Note: the PDK is modified. The flow below ran on ASAP7 with modified .lib files, in which the cells' delays, pin capacitances and power were randomly rescaled. The results are therefore not those of the original ASAP7. The other PDK files (.lef, .gds, wire RC) are unchanged.

===== src/rtl/hazard_scheduler_pkg.sv =====
`default_nettype none
// ============================================================================
//  Module      : hazard_scheduler_pkg
//  Description : Shared encodings for the hazard scheduler. Holds the
//                forwarding-mux select values, the scheduler FSM states
//                and the hardwired-zero register index.
//  Ports       : none (package)
//  Revision    : 1.0 - initial release
// ============================================================================
package hazard_scheduler_pkg;

  // Forwarding mux select encodings for the EX operand muxes
  localparam logic [1:0] FWD_RF    = 2'b00;  // operand from register file
  localparam logic [1:0] FWD_EXMEM = 2'b01;  // operand from EX/MEM result
  localparam logic [1:0] FWD_MEMWB = 2'b10;  // operand from MEM/WB result

  // Register r0 is hardwired to zero and is never a real dependency
  localparam int unsigned REG_ZERO = 0;

  // Width of the mul/div occupancy counter (covers MD_LATENCY up to 15)
  localparam int unsigned MD_CNT_W = 4;

  // Scheduler FSM
  typedef enum logic {
    ST_RUN     = 1'b0,  // normal issue; branch / mul-div entry / load-use
    ST_MD_BUSY = 1'b1   // multi-cycle mul/div holding EX
  } state_e;

endpackage : hazard_scheduler_pkg
`default_nettype wire


===== src/rtl/hazard_scheduler_fwd_select_unit.sv =====
`default_nettype none
// ============================================================================
//  Module      : fwd_select_unit
//  Description : Operand forwarding select for one EX-stage operand.
//                EX/MEM has priority over MEM/WB; r0 is never forwarded.
//  Ports       : addr_i       - source register of the EX operand
//                mem_dest_i   - EX/MEM destination register
//                mem_we_i     - EX/MEM write-back flag
//                wb_dest_i    - MEM/WB destination register
//                wb_we_i      - MEM/WB write-back flag
//                sel_o        - mux select (FWD_RF / FWD_EXMEM / FWD_MEMWB)
//  Revision    : 1.0 - initial release
// ============================================================================
module fwd_select_unit
  import hazard_scheduler_pkg::*;
#(
  parameter int unsigned ADDR_W = 5
) (
  input  logic [ADDR_W-1:0] addr_i,
  input  logic [ADDR_W-1:0] mem_dest_i,
  input  logic              mem_we_i,
  input  logic [ADDR_W-1:0] wb_dest_i,
  input  logic              wb_we_i,
  output logic [1:0]        sel_o
);

  localparam logic [ADDR_W-1:0] c_reg_zero = ADDR_W'(REG_ZERO);

  logic w_addr_nonzero;
  logic w_hit_mem;
  logic w_hit_wb;

  assign w_addr_nonzero = (addr_i != c_reg_zero);
  assign w_hit_mem      = mem_we_i && (mem_dest_i == addr_i) && w_addr_nonzero;
  assign w_hit_wb       = wb_we_i  && (wb_dest_i  == addr_i) && w_addr_nonzero;

  always_comb begin
    sel_o = FWD_RF;
    // The younger EX/MEM result shadows an older MEM/WB write to the same reg
    if (w_hit_mem) begin
      sel_o = FWD_EXMEM;
    end else if (w_hit_wb) begin
      sel_o = FWD_MEMWB;
    end
  end

endmodule : fwd_select_unit
`default_nettype wire


===== src/rtl/hazard_scheduler.sv =====
`default_nettype none
// ============================================================================
//  Module      : hazard_scheduler
//  Description : Hazard controller for the 5-stage core. Produces stage
//                enables, flushes and bubbles for taken branches, the
//                multi-cycle mul/div unit and load-use stalls, drives the
//                EX forwarding selects and counts front-end stall cycles.
//  Ports       : clk_i, rst_i            - clock, sync active-high reset
//                id_*_i                  - ID-stage source regs / usage
//                ex_*_i                  - EX-stage sources, dest, flags
//                mem_* / wb_*_i          - downstream dest + write flags
//                pc/if_id/id_ex_write_en_o - pipeline register enables
//                if_id_flush_o, id_ex_bubble_o, ex_mem_bubble_o - NOP inserts
//                fwd_a_sel_o, fwd_b_sel_o - EX operand forwarding selects
//                stall_cycles_o          - saturating PC-stall cycle count
//  Revision    : 1.0 - initial release
// ============================================================================
module hazard_scheduler
  import hazard_scheduler_pkg::*;
#(
  parameter int unsigned MD_LATENCY  = 4,
  parameter int unsigned STALL_CNT_W = 16,
  parameter int unsigned REG_ADDR_W  = 5
) (
  input  logic                   clk_i,
  input  logic                   rst_i,
  input  logic [REG_ADDR_W-1:0]  id_rs_addr_i,
  input  logic [REG_ADDR_W-1:0]  id_rt_addr_i,
  input  logic                   id_rs_used_i,
  input  logic                   id_rt_used_i,
  input  logic [REG_ADDR_W-1:0]  ex_rs_addr_i,
  input  logic [REG_ADDR_W-1:0]  ex_rt_addr_i,
  input  logic [REG_ADDR_W-1:0]  ex_dest_addr_i,
  input  logic                   ex_reg_write_i,
  input  logic                   ex_mem_read_i,
  input  logic                   ex_muldiv_i,
  input  logic                   ex_branch_taken_i,
  input  logic [REG_ADDR_W-1:0]  mem_dest_addr_i,
  input  logic                   mem_reg_write_i,
  input  logic [REG_ADDR_W-1:0]  wb_dest_addr_i,
  input  logic                   wb_reg_write_i,
  output logic                   pc_write_en_o,
  output logic                   if_id_write_en_o,
  output logic                   id_ex_write_en_o,
  output logic                   if_id_flush_o,
  output logic                   id_ex_bubble_o,
  output logic                   ex_mem_bubble_o,
  output logic [1:0]             fwd_a_sel_o,
  output logic [1:0]             fwd_b_sel_o,
  output logic [STALL_CNT_W-1:0] stall_cycles_o
);

  localparam logic [REG_ADDR_W-1:0]  c_reg_zero   = REG_ADDR_W'(REG_ZERO);
  // Entry cycle plus the busy countdown to zero gives MD_LATENCY-1 stall
  // cycles; the release cycle then lets the result move to MEM.
  localparam logic [MD_CNT_W-1:0]    c_md_reload  = MD_CNT_W'(MD_LATENCY - 2);
  localparam logic [MD_CNT_W-1:0]    c_md_one     = MD_CNT_W'(1);
  localparam logic [STALL_CNT_W-1:0] c_cnt_one    = STALL_CNT_W'(1);

  generate
    if ((MD_LATENCY < 2) || (MD_LATENCY > 15)) begin : g_bad_latency
      $error("hazard_scheduler: MD_LATENCY must be within 2..15");
    end
  endgenerate

  state_e                  state_q, state_d;
  logic [MD_CNT_W-1:0]     md_cnt_q, md_cnt_d;
  logic [STALL_CNT_W-1:0]  stall_cycles_q;

  logic w_luse;
  logic w_rs_match;
  logic w_rt_match;

  // --------------------------------------------------------------------------
  // Forwarding selects, one unit per EX operand
  // --------------------------------------------------------------------------
  fwd_select_unit #(
    .ADDR_W (REG_ADDR_W)
  ) u_fwd_a (
    .addr_i     (ex_rs_addr_i),
    .mem_dest_i (mem_dest_addr_i),
    .mem_we_i   (mem_reg_write_i),
    .wb_dest_i  (wb_dest_addr_i),
    .wb_we_i    (wb_reg_write_i),
    .sel_o      (fwd_a_sel_o)
  );

  fwd_select_unit #(
    .ADDR_W (REG_ADDR_W)
  ) u_fwd_b (
    .addr_i     (ex_rt_addr_i),
    .mem_dest_i (mem_dest_addr_i),
    .mem_we_i   (mem_reg_write_i),
    .wb_dest_i  (wb_dest_addr_i),
    .wb_we_i    (wb_reg_write_i),
    .sel_o      (fwd_b_sel_o)
  );

  // --------------------------------------------------------------------------
  // Load-use detection: a load in EX whose result the ID instruction reads
  // --------------------------------------------------------------------------
  assign w_rs_match = id_rs_used_i && (id_rs_addr_i == ex_dest_addr_i);
  assign w_rt_match = id_rt_used_i && (id_rt_addr_i == ex_dest_addr_i);
  assign w_luse     = ex_mem_read_i && ex_reg_write_i &&
                      (ex_dest_addr_i != c_reg_zero) &&
                      (w_rs_match || w_rt_match);

  // --------------------------------------------------------------------------
  // Next-state and control outputs
  // --------------------------------------------------------------------------
  always_comb begin
    state_d          = state_q;
    md_cnt_d         = md_cnt_q;
    pc_write_en_o    = 1'b1;
    if_id_write_en_o = 1'b1;
    id_ex_write_en_o = 1'b1;
    if_id_flush_o    = 1'b0;
    id_ex_bubble_o   = 1'b0;
    ex_mem_bubble_o  = 1'b0;

    if (rst_i) begin
      // Hold every stage and fill the pipe with NOPs while in reset
      pc_write_en_o    = 1'b0;
      if_id_write_en_o = 1'b0;
      id_ex_write_en_o = 1'b0;
      if_id_flush_o    = 1'b1;
      id_ex_bubble_o   = 1'b1;
      ex_mem_bubble_o  = 1'b1;
      state_d          = ST_RUN;
      md_cnt_d         = '0;
    end else if (state_q == ST_RUN) begin
      if (ex_branch_taken_i) begin
        // PC loads the target; the two wrong-path instructions are killed.
        // A load-use match here belongs to a squashed instruction.
        if_id_flush_o  = 1'b1;
        id_ex_bubble_o = 1'b1;
      end else if (ex_muldiv_i) begin
        pc_write_en_o    = 1'b0;
        if_id_write_en_o = 1'b0;
        id_ex_write_en_o = 1'b0;
        ex_mem_bubble_o  = 1'b1;
        state_d          = ST_MD_BUSY;
        md_cnt_d         = c_md_reload;
      end else if (w_luse) begin
        // Hold IF and ID one cycle; the load reaches MEM and forwarding
        // resolves the dependency on the following cycle.
        pc_write_en_o    = 1'b0;
        if_id_write_en_o = 1'b0;
        id_ex_bubble_o   = 1'b1;
      end
    end else begin
      // ST_MD_BUSY: the unit owns EX, all other hazard sources are ignored
      if (md_cnt_q != '0) begin
        pc_write_en_o    = 1'b0;
        if_id_write_en_o = 1'b0;
        id_ex_write_en_o = 1'b0;
        ex_mem_bubble_o  = 1'b1;
        md_cnt_d         = md_cnt_q - c_md_one;
      end else begin
        // Release cycle: default outputs let the result advance to MEM
        state_d = ST_RUN;
      end
    end
  end

  // --------------------------------------------------------------------------
  // State, occupancy counter and saturating stall counter
  // --------------------------------------------------------------------------
  always_ff @(posedge clk_i) begin
    if (rst_i) begin
      state_q        <= ST_RUN;
      md_cnt_q       <= '0;
      stall_cycles_q <= '0;
    end else begin
      state_q  <= state_d;
      md_cnt_q <= md_cnt_d;
      if (!pc_write_en_o && (stall_cycles_q != '1)) begin
        stall_cycles_q <= stall_cycles_q + c_cnt_one;
      end
    end
  end

  assign stall_cycles_o = stall_cycles_q;

endmodule : hazard_scheduler
`default_nettype wire


===== config.mk =====
export PLATFORM = asap7
export DESIGN_NAME = hazard_scheduler
export DESIGN_NICKNAME = d
export VERILOG_FILES = /design/src/rtl/hazard_scheduler_pkg.sv /design/src/rtl/hazard_scheduler_fwd_select_unit.sv /design/src/rtl/hazard_scheduler.sv
export SDC_FILE = /design/constraint.sdc
export NUM_CORES = 1
export LEC_CHECK = 0
export BUFFER_PORTS_ARGS = -buffer_cell BUFx2_ASAP7_75t_R
export CORE_AREA = 1.2 1.2 9.5 9.7
export CORNER = TC
export CTS_CLUSTER_DIAMETER = 50
export DETAILED_ROUTE_END_ITERATION = 7
export DIE_AREA = 0 0 10.7 10.9
export PLACE_DENSITY_LB_ADDON = 0.25
export SYNTH_ARGS = -nofsm -noshare
export SYNTH_HDL_FRONTEND = slang
export SYNTH_HIERARCHICAL = 1
export SYNTH_MINIMUM_KEEP_SIZE = 0
export SYNTH_SLANG_ARGS = --single-unit
export TC_NLDM_LIB_FILES = /design/modified/asap7sc7p5t_AO_RVT_TT_nldm_211120.lib /design/modified/asap7sc7p5t_INVBUF_RVT_TT_nldm_220122.lib /design/modified/asap7sc7p5t_OA_RVT_TT_nldm_211120.lib /design/modified/asap7sc7p5t_SIMPLE_RVT_TT_nldm_211120.lib /design/modified/asap7sc7p5t_SEQ_RVT_TT_nldm_220123.lib

===== constraint.sdc =====
# times in ps, capacitances in fF
create_clock -name clk_i -period 197 [get_ports clk_i]
set_clock_uncertainty 15 [all_clocks]
set_input_delay 39.4 -clock clk_i [delete_from_list [all_inputs] [get_ports clk_i]]
set_output_delay 39.4 -clock clk_i [all_outputs]
set_load 10 [all_outputs]

===== asap7_excerpts/config.mk =====
# From asap7/config.mk (excerpt)
# A value set with ?= is a default, which the design's own settings replace.
export DONT_USE_CELLS          = *x1p*_ASAP7* *xp*_ASAP7*
export DONT_USE_CELLS          += SDF* ICG*
export IO_PLACER_H             ?= M4
export IO_PLACER_V             ?= M5
export MIN_ROUTING_LAYER       ?= M2
export MIN_CLK_ROUTING_LAYER   ?= M4
export MAX_ROUTING_LAYER       ?= M7

===== asap7_excerpts/tech.lef =====
# From asap7/lef/asap7_tech_1x_201209.lef (excerpt)
LAYER M2
  TYPE ROUTING ;
  DIRECTION HORIZONTAL ;
  WIDTH 0.018 ;
  PITCH 0.045 0.036 ;
END M2
LAYER M3
  TYPE ROUTING ;
  DIRECTION VERTICAL ;
  PITCH 0.036 ;
  WIDTH 0.018 ;
END M3
LAYER M4
  TYPE ROUTING ;
  DIRECTION HORIZONTAL ;
  PITCH 0.048 ;
  WIDTH 0.024 ;
END M4
LAYER M5
  TYPE ROUTING ;
  DIRECTION VERTICAL ;
  PITCH 0.048 ;
  WIDTH 0.024 ;
END M5
LAYER M6
  TYPE ROUTING ;
  DIRECTION HORIZONTAL ;
  PITCH 0.064 ;
  WIDTH 0.032 ;
END M6
LAYER M7
  TYPE ROUTING ;
  DIRECTION VERTICAL ;
  PITCH 0.064 ;
  WIDTH 0.032 ;
  TYPE ROUTING ;
  DIRECTION VERTICAL ;
END M7
# From asap7/lef/asap7sc7p5t_28_R_1x_220121a.lef (excerpt)
SITE asap7sc7p5t
  CLASS CORE ;
  SIZE 0.054 BY 0.270 ;
END asap7sc7p5t

===== asap7_excerpts/setRC.tcl =====
# From asap7/setRC.tcl (excerpt)
# Resistance in kohm and capacitance in fF, per um of wire. Final timing uses extracted values instead.
set_layer_rc -layer M2 -resistance 4.62311E-02 -capacitance 1.84542E-01
set_layer_rc -layer M3 -resistance 3.63251E-02 -capacitance 1.53955E-01
set_layer_rc -layer M4 -resistance 2.03083E-02 -capacitance 1.89434E-01
set_layer_rc -layer M5 -resistance 1.93005E-02 -capacitance 1.71593E-01
set_layer_rc -layer M6 -resistance 1.18619E-02 -capacitance 1.76146E-01
set_layer_rc -layer M7 -resistance 1.25311E-02 -capacitance 1.47030E-01
set_wire_rc -signal -resistance 3.23151E-02 -capacitance 1.73323E-01
set_wire_rc -clock -resistance 5.13971E-02 -capacitance 1.44549E-01

===== asap7_excerpts/modified/cells.lib =====
/* Modified .lib (not the original ASAP7 values) */
/* Excerpt of the modified library that the flow read. Cells: for some kinds of gate, the type with
   the most instances after synthesis. It also covers part of the worst setup path after synthesis.
   Some of that path's arcs have their delay table, with only the index points near the path's slews
   and loads. Of an arc's conditions, only those that set its delay on the path are kept. Further
   tables are examples, with their first few index points only. All files have the units and
   conditions of the first. Other cells, attributes and tables are omitted. */
/* /design/modified/asap7sc7p5t_AO_RVT_TT_nldm_211120.lib (modified) */
library (asap7sc7p5t_AO_RVT_TT_nldm_211120) {
  delay_model : table_lookup;
  capacitive_load_unit (1,ff);
  leakage_power_unit : "1pW";
  time_unit : "1ps";
  voltage_unit : "1V";
  input_threshold_pct_fall : 50;
  input_threshold_pct_rise : 50;
  nom_voltage : 0.7;
  output_threshold_pct_fall : 50;
  output_threshold_pct_rise : 50;
  slew_lower_threshold_pct_fall : 10;
  slew_lower_threshold_pct_rise : 10;
  slew_upper_threshold_pct_fall : 90;
  slew_upper_threshold_pct_rise : 90;
  lu_table_template (delay_template_7x7_x1) {
    variable_1 : input_net_transition;
    variable_2 : total_output_net_capacitance;
  }
  cell (AO21x1_ASAP7_75t_R) {
    area : 0.08748;
    leakage_power () {
      value : 58.2398;
    }
    pin (Y) {
      direction : output;
      function : "(A1 * A2) + (B)";
      timing () {
        related_pin : "A1";
        timing_sense : positive_unate;
        timing_type : combinational;
        cell_fall (delay_template_7x7_x1) {
          index_1 ("5, 10, 20");
          index_2 ("0.72, 1.44, 2.88");
          values ( \
            "16.3536, 18.8749, 23.2398", \
            "17.5699, 20.0945, 24.4676", \
            "20.2747, 22.7895, 27.1652" \
          );
        }
      }
    }
    pin (A1) {
      direction : input;
      capacitance : 0.417019;
    }
    pin (A2) {
      direction : input;
      capacitance : 0.427515;
    }
    pin (B) {
      direction : input;
      capacitance : 0.428053;
    }
  }
}
/* /design/modified/asap7sc7p5t_INVBUF_RVT_TT_nldm_220122.lib (modified) */
library (asap7sc7p5t_INVBUF_RVT_TT_nldm_211120) {
  lu_table_template (delay_template_7x7_x1) {
    variable_1 : input_net_transition;
    variable_2 : total_output_net_capacitance;
  }
  power_lut_template (power_template_7x7_x1) {
    variable_1 : input_transition_time;
    variable_2 : total_output_net_capacitance;
  }
  cell (BUFx2_ASAP7_75t_R) {
    area : 0.0729;
    leakage_power () {
      value : 65.4845;
    }
    pin (Y) {
      direction : output;
      function : "A";
      timing () {
        related_pin : "A";
        timing_sense : positive_unate;
        timing_type : combinational;
        cell_fall (delay_template_7x7_x1) {
          index_1 ("5, 10");
          index_2 ("11.52, 23.04, 46.08");
          values ( \
            "28.4378, 43.1291, 72.3881", \
            "29.7701, 44.4883, 73.7307" \
          );
        }
      }
    }
    pin (A) {
      direction : input;
      capacitance : 0.432766;
    }
  }
  cell (INVx1_ASAP7_75t_R) {
    area : 0.04374;
    leakage_power () {
      value : 25.0678;
    }
    pin (Y) {
      direction : output;
      function : "!A";
      timing () {
        related_pin : "A";
        timing_sense : negative_unate;
        timing_type : combinational;
        cell_rise (delay_template_7x7_x1) {
          index_1 ("5, 10, 20");
          index_2 ("0.72, 1.44, 2.88");
          values ( \
            "3.93708, 5.60951, 8.87803", \
            "4.95864, 6.62106, 9.86835", \
            "6.60812, 8.7031, 12.0638" \
          );
        }
      }
      internal_power () {
        related_pin : "A";
        rise_power (power_template_7x7_x1) {
          index_1 ("5, 10");
          index_2 ("0.72, 1.44, 2.88");
          values ( \
            "0.126439, 0.129747, 0.131982", \
            "0.120886, 0.124008, 0.124963" \
          );
        }
      }
    }
    pin (A) {
      direction : input;
      capacitance : 0.669522;
    }
  }
}
/* /design/modified/asap7sc7p5t_OA_RVT_TT_nldm_211120.lib (modified) */
library (asap7sc7p5t_OA_RVT_TT_nldm_211120) {
  lu_table_template (delay_template_7x7_x1) {
    variable_1 : input_net_transition;
    variable_2 : total_output_net_capacitance;
  }
  cell (OA211x2_ASAP7_75t_R) {
    area : 0.11664;
    leakage_power () {
      value : 104.574;
    }
    pin (Y) {
      direction : output;
      function : "(A1 * B * C) + (A2 * B * C)";
    }
    pin (A1) {
      direction : input;
      capacitance : 0.414878;
    }
    pin (A2) {
      direction : input;
      capacitance : 0.439372;
    }
    pin (B) {
      direction : input;
      capacitance : 0.33474;
    }
    pin (C) {
      direction : input;
      capacitance : 0.343786;
    }
  }
  cell (OA31x2_ASAP7_75t_R) {
    area : 0.2187;
    pin (Y) {
      direction : output;
      function : "(A1 * B1) + (A2 * B1) + (A3 * B1)";
      timing () {
        related_pin : "B1";
        timing_sense : positive_unate;
        timing_type : combinational;
        when : "(A1 * !A2 * !A3)";
        cell_fall (delay_template_7x7_x1) {
          index_1 ("5, 10");
          index_2 ("2.88, 5.76, 11.52");
          values ( \
            "17.4766, 21.1409, 27.2445", \
            "18.404, 22.0685, 28.1669" \
          );
        }
      }
    }
    pin (A1) {
      direction : input;
      capacitance : 0.749493;
    }
    pin (A2) {
      direction : input;
      capacitance : 0.753369;
    }
    pin (A3) {
      direction : input;
      capacitance : 0.904094;
    }
    pin (B1) {
      direction : input;
      capacitance : 0.42653;
    }
  }
}
/* /design/modified/asap7sc7p5t_SIMPLE_RVT_TT_nldm_211120.lib (modified) */
library (asap7sc7p5t_SIMPLE_RVT_TT_nldm_211120) {
  lu_table_template (delay_template_7x7_x1) {
    variable_1 : input_net_transition;
    variable_2 : total_output_net_capacitance;
  }
  power_lut_template (power_template_7x7_x1) {
    variable_1 : input_transition_time;
    variable_2 : total_output_net_capacitance;
  }
  cell (AND3x1_ASAP7_75t_R) {
    area : 0.08748;
    leakage_power () {
      value : 69.5244;
    }
    pin (Y) {
      direction : output;
      function : "(A * B * C)";
      timing () {
        related_pin : "A";
        timing_sense : positive_unate;
        timing_type : combinational;
        cell_rise (delay_template_7x7_x1) {
          index_1 ("5, 10");
          index_2 ("0.72, 1.44, 2.88");
          values ( \
            "15.7703, 18.4936, 23.151", \
            "16.7033, 19.4607, 24.0646" \
          );
        }
      }
    }
    pin (A) {
      direction : input;
      capacitance : 0.53078;
    }
    pin (B) {
      direction : input;
      capacitance : 0.497714;
    }
    pin (C) {
      direction : input;
      capacitance : 0.497061;
    }
  }
  cell (NAND2x1_ASAP7_75t_R) {
    area : 0.08748;
    leakage_power () {
      value : 89.4108;
    }
    pin (Y) {
      direction : output;
      function : "(!A) + (!B)";
      timing () {
        related_pin : "A";
        timing_sense : negative_unate;
        timing_type : combinational;
        cell_fall (delay_template_7x7_x1) {
          index_1 ("5, 10, 20");
          index_2 ("0.72, 1.44");
          values ( \
            "4.63745, 5.94307", \
            "5.46364, 6.78317", \
            "6.59475, 8.14736" \
          );
        }
      }
    }
    pin (A) {
      direction : input;
      capacitance : 0.851557;
    }
    pin (B) {
      direction : input;
      capacitance : 0.851685;
    }
  }
  cell (NOR2x1_ASAP7_75t_R) {
    area : 0.08748;
    leakage_power () {
      value : 68.1121;
    }
    pin (Y) {
      direction : output;
      function : "(!A * !B)";
      timing () {
        related_pin : "A";
        timing_sense : negative_unate;
        timing_type : combinational;
        cell_rise (delay_template_7x7_x1) {
          index_1 ("5, 10");
          index_2 ("0.72, 1.44, 2.88");
          values ( \
            "8.64141, 11.2537, 16.3999", \
            "10.0414, 12.6743, 17.8473" \
          );
        }
      }
    }
    pin (A) {
      direction : input;
      capacitance : 0.901224;
    }
    pin (B) {
      direction : input;
      capacitance : 0.915462;
    }
  }
  cell (OR3x1_ASAP7_75t_R) {
    area : 0.08748;
    leakage_power () {
      value : 76.0656;
    }
    pin (Y) {
      direction : output;
      function : "(A) + (B) + (C)";
      timing () {
        related_pin : "A";
        timing_sense : positive_unate;
        timing_type : combinational;
        cell_rise (delay_template_7x7_x1) {
          index_1 ("5, 10");
          index_2 ("0.72, 1.44");
          values ( \
            "8.38196, 10.3099", \
            "9.43765, 11.362" \
          );
        }
      }
    }
    pin (A) {
      direction : input;
      capacitance : 0.556018;
    }
    pin (B) {
      direction : input;
      capacitance : 0.519878;
    }
    pin (C) {
      direction : input;
      capacitance : 0.520147;
    }
  }
  cell (XNOR2x2_ASAP7_75t_R) {
    area : 0.16038;
    leakage_power () {
      value : 134.826;
    }
    pin (Y) {
      direction : output;
      function : "(A * B) + (!A * !B)";
      timing () {
        related_pin : "A";
        timing_sense : positive_unate;
        timing_type : combinational;
        when : "B";
        cell_rise (delay_template_7x7_x1) {
          index_1 ("5, 10");
          index_2 ("1.44, 2.88, 5.76");
          values ( \
            "19.4394, 22.72, 28.354", \
            "20.4643, 23.7446, 29.3796" \
          );
        }
      }
      internal_power () {
        related_pin : "B";
        when : "!A";
        rise_power (power_template_7x7_x1) {
          index_1 ("5, 10");
          index_2 ("1.44, 2.88, 5.76");
          values ( \
            "0.357474, 0.363196, 0.368819", \
            "0.354584, 0.360069, 0.365485" \
          );
        }
      }
    }
    pin (A) {
      direction : input;
      capacitance : 0.914296;
    }
    pin (B) {
      direction : input;
      capacitance : 0.883927;
    }
  }
}
/* /design/modified/asap7sc7p5t_SEQ_RVT_TT_nldm_220123.lib (modified) */
library (asap7sc7p5t_SEQ_RVT_TT_nldm_220123) {
  lu_table_template (delay_template_7x7) {
    variable_1 : input_net_transition;
    variable_2 : total_output_net_capacitance;
  }
  power_lut_template (passive_power_template_7x1) {
    variable_1 : input_transition_time;
  }
  cell (DFFHQNx1_ASAP7_75t_R) {
    area : 0.2916;
    leakage_power () {
      value : 176.897;
    }
    pin (QN) {
      direction : output;
      function : "IQN";
      timing () {
        related_pin : "CLK";
        timing_sense : non_unate;
        timing_type : rising_edge;
        cell_rise (delay_template_7x7) {
          index_1 ("5, 10, 20");
          index_2 ("0.72, 1.44");
          values ( \
            "34.2265, 37.7837", \
            "35.4862, 39.0475", \
            "37.8648, 41.4271" \
          );
        }
      }
    }
    pin (CLK) {
      direction : input;
      capacitance : 0.379789;
      internal_power () {
        when : "(!D * !QN)";
        fall_power (passive_power_template_7x1) {
          index_1 ("5, 10");
          values ( \
            "0.418901, 0.416396" \
          );
        }
      }
    }
    pin (D) {
      direction : input;
      capacitance : 0.447058;
    }
    ff (IQN,IQNN) {
      clocked_on : "CLK";
      next_state : "!D";
    }
  }
}

Results with the modified .lib:
# == The excerpt's cells in the synthesized netlist ==
# synth_cell_usage
lib_cell,n,area_um2
XNOR2x2,28,4.491
INVx1,27,1.181
DFFHQNx1,21,6.124
BUFx2,13,0.948
AND3x1,12,1.050
AO21x1,11,0.962
NOR2x1,10,0.875
OR3x1,10,0.875
OA211x2,9,1.050
NAND2x1,7,0.612
OA31x2,1,0.219
types not in the excerpt (22),60,7.450
all cells,209,25.836

# == Cell delays on the worst setup path before layout ==
# No wires, ideal clock.
# synth_launch
path_kind,flip-flop to output port
launch_clock_arrival_ps,0.0
# synth_arcs
lib_cell,arc,edges,input_transition_ps,fanout,load_fF,cell_delay_ps,out_arrival_ps
DFFHQNx1,CLK->QN,rise->rise,0.0,1,0.51,31.9,31.9
BUFx3,A->Y,rise->rise,11.6,9,6.56,19.8,51.7
NAND2x1,A->Y,rise->fall,18.2,1,0.42,5.8,57.5
OA31x2,B1->Y,fall->fall,4.8,6,3.03,17.6,75.1
AO21x1,A1->Y,fall->fall,10.7,1,0.43,16.8,91.8
BUFx2,A->Y,fall->fall,6.8,5,12.69,30.4,122.3
AOI21x1,B->Y,fall->rise,36.1,3,10.99,50.2,172.4
BUFx2,A->Y,rise->rise,83.6,1,10.00,41.8,214.2
# synth_path_end
arrival_time_ps,214.2
t_required_ps,142.6
path_slack_ps,-71.6

Results with the modified .lib:
==> summary.txt <==
Ant diodes = 0
CTS tree = done
DR vias/cell = 5.969
Number of DRC markers in iteration 0 = 36
Syn avg cell area = 0.1236 um2
Comb pwr share = 48.6%
Max frequency = 4420 MHz
Top Ports = 71
Worst path required time = 209 ps
Post-synth net total = 254
Final Cell Area = 39.79 um2
Cell Int Power = 0.1828 mW
RSZ-0062 raised after global routing = yes
Slew @ Worst Pin = 40.89 ps
Root buffer cell = BUFx2
Commonest non-fill, non-tap cell in the layout = BUFx3
Final period utilization = 114.9%
DRT Wirelength = 630 um
Max-slew violations = 0
DRC Markers = 0
Pre-antenna DRT Iters = 4
Die ar. = 116.6 um2
Area of placed instances = 34.66 um2
Clock Power Share = 17.5%
Crit-path max FO = 5
Chip width = 10.70 um
Synth warnings = 34
Post-synthesis instance area = 25.84 um2
Critical path arrival = 238 ps
All-Layer GR Usage = 6.433%
Post-Syn Instances = 209
P&R area growth vs syn = 54.01%
Min Clock Period, post-route = 226.3 ps
Seq/Total Area, Yosys = 23.70%
Final Net Count = 370
Remaining antenna violation count = 0
Peak VDD IR = 1844 uV
Input/output buffers = 70
Die height = 10.90 um
Detailed placer's ending HPWL = 495.4 um
Share of cells above drive strength 1 = 60.80%
Net Switching = 0.1030 mW
Worst-path clk slew = 29 ps
Gpl congestion = 0.5526
Hold Path Class = in2reg
Power per cell area = 7182 nW/um2
Clock tree buffer depth = 2
Pre-CTS WS = -43.12 ps
Rows = 30
Via count = 2292
Wire per inst = 1.641 um
Starting Density = 38.86%
Crit path capture type = flip-flop
Total CTS buffers = 3
Fin worst setup slack = -29.26 ps
Most frequent cells in the layout = BUFx3 (62), BUFx2 (46), XNOR2x2 (28)
Worst skew pair latency = 36 ps
Final setup viols = 23
Flops & latches, synth = 21
Endpoints failing hold = 0
Largest net degree at the start of global routing = 13
Flop pwr share = 34.0%
Vias in the first global route = 2296
First-pass GRT wire length = 1000 um
Sw Share = 36.04%
# clock sinks = 21
Critical path class = reg2reg
Status = finished, violations left
Failing checks = negative setup slack
Max Cap Viol = 0
Headroom to the max-slew limit = 87.22%
H-tree depth = 1
Netlist cell types = 33
P_leak = 23.99 nW
GRT overflow = 0
Startpoint Class = flip-flop
Core ar. = 66.48 um2
final cells by class:
cell class | count | area [um2]
well taps | 60 | 1.750
inverters | 27 | 1.196
multi-input cells | 139 | 16.69
fillers | 351 | 26.70
repair buffers | 133 | 13.75
clock inverters | 1 | 0.05832
flip-flops and latches | 21 | 6.124
clock buffers | 3 | 0.2187
state kept, by name (all words and copies together) (netlist names):
signal / flops
md_cnt_q: 4
stall_cycles_o: 16
state_q: 1
metal layers:
metal	GRT usage, %	wire length (um)	vias up
M1	-	-	944
M2	12.76	212	1164
M3	13.55	322	136
M4	1.832	55	48
M5	2.909	40	0
M6	0	0	0
M7	0	0	-
final timing paths:
check / slack (ps) / start / to / cells after the start
max: -29 / stall_cycles_o[13] / stall_cycles_o[7] / 8
max reg2reg: -29 / stall_cycles_o[13] / stall_cycles_o[7] / 8
min reg2reg: 34 / stall_cycles_o[15] / stall_cycles_o[15] / 2
min: 12 / rst_i / stall_cycles_o[15] / 3
synth_stat cells:
cell	number	area share, %
AND2x2	4	1.4
AND3x1	12	4.1
AND4x1	8	3.2
AND5x1	4	1.8
AO21x1	11	3.7
AO22x2	1	0.56
AO31x2	3	2.7
AO32x1	1	0.45
AOI211x1	3	2.0
AOI21x1	2	0.90
AOI22x1	1	0.56
BUFx2	13	3.7
BUFx3	3	1.0
BUFx4f	1	0.45
BUFx6f	5	2.8
DFFHQNx1	21	24
INVx1	27	4.6
NAND2x1	7	2.4
NAND3x1	1	0.62
NOR2x1	10	3.4
NOR2x2	2	1.1
OA211x2	9	4.1
OA21x2	3	1.2
OA31x2	1	0.85
OAI21x1	3	1.4
OAI22x1	1	0.56
OR2x2	2	0.68
OR2x4	1	0.45
OR3x1	10	3.4
OR4x1	3	1.2
OR5x1	7	3.2
XNOR2x1	1	0.68
XNOR2x2	28	17
stage by stage:
step | instances | TNS (ps) | total power [mW] | hold slack (ps) | util (%)
6_report | 384 | -482.8 | 0.2858 | 12.48 | 59.85
5_1_grt | 384 | -623.1 | 0.2947 | 13.80 | 59.85
4_1_cts | 377 | -438.4 | 0.2821 | 13.23 | 58.20
3_5_place_dp | 361 | -650.1 | 0.2159 | 32.67 | 52.13
3_3_place_gp | 361 | -633.0 | 0.2155 | 32.89 | 52.13
2_1_floorplan | 209 | -454.8 | 0.1826 | 25.03 | -
what timing repair did:
| item | CTS | global route |
|---|---|---|
| hold buffers | 0 | 0 |
| setup endpoints to repair | 25 | 23 |
| gates resized for setup | 80 | 6 |
| hold endpoints to repair | 0 | 0 |
| setup buffers | 11 | 7 |
| gates cloned | 1 | 0 |
| pin swaps | 37 | 18 |
cell families (layout without fill, tap and decap cells):
logic type	after synthesis	after routing	synth area share [%]
XOR/XNOR	29	29	18.06
AND/OR/NAND/NOR	71	71	26.75
AO/OA/AOI/OAI	39	39	18.96
flip-flops	21	21	23.70
buffers and inverters	49	164	12.53
worst max-delay path, stage by stage (launching register included):
cell      delay [ps]
DFFHQNx1          42
OR5x1             33
OR5x1             33
AND5x1            17
BUFx3             13
AOI22x1           21
BUFx6f            19
OR3x1              9
AO21x1            14
power by group through the flow:
stage / Clock [mW] / Sequential [mW] / Combinational, mW
6_report: 0.0499 / 0.0971 / 0.139
4_1_cts: 0.0501 / 0.0970 / 0.135
5_1_grt: 0.0534 / 0.0972 / 0.144
2_1_floorplan: 0 / 0.103 / 0.0798
3_3_place_gp: 0 / 0.101 / 0.114
3_5_place_dp: 0 / 0.101 / 0.115
Power figures use the tool's default switching activity.
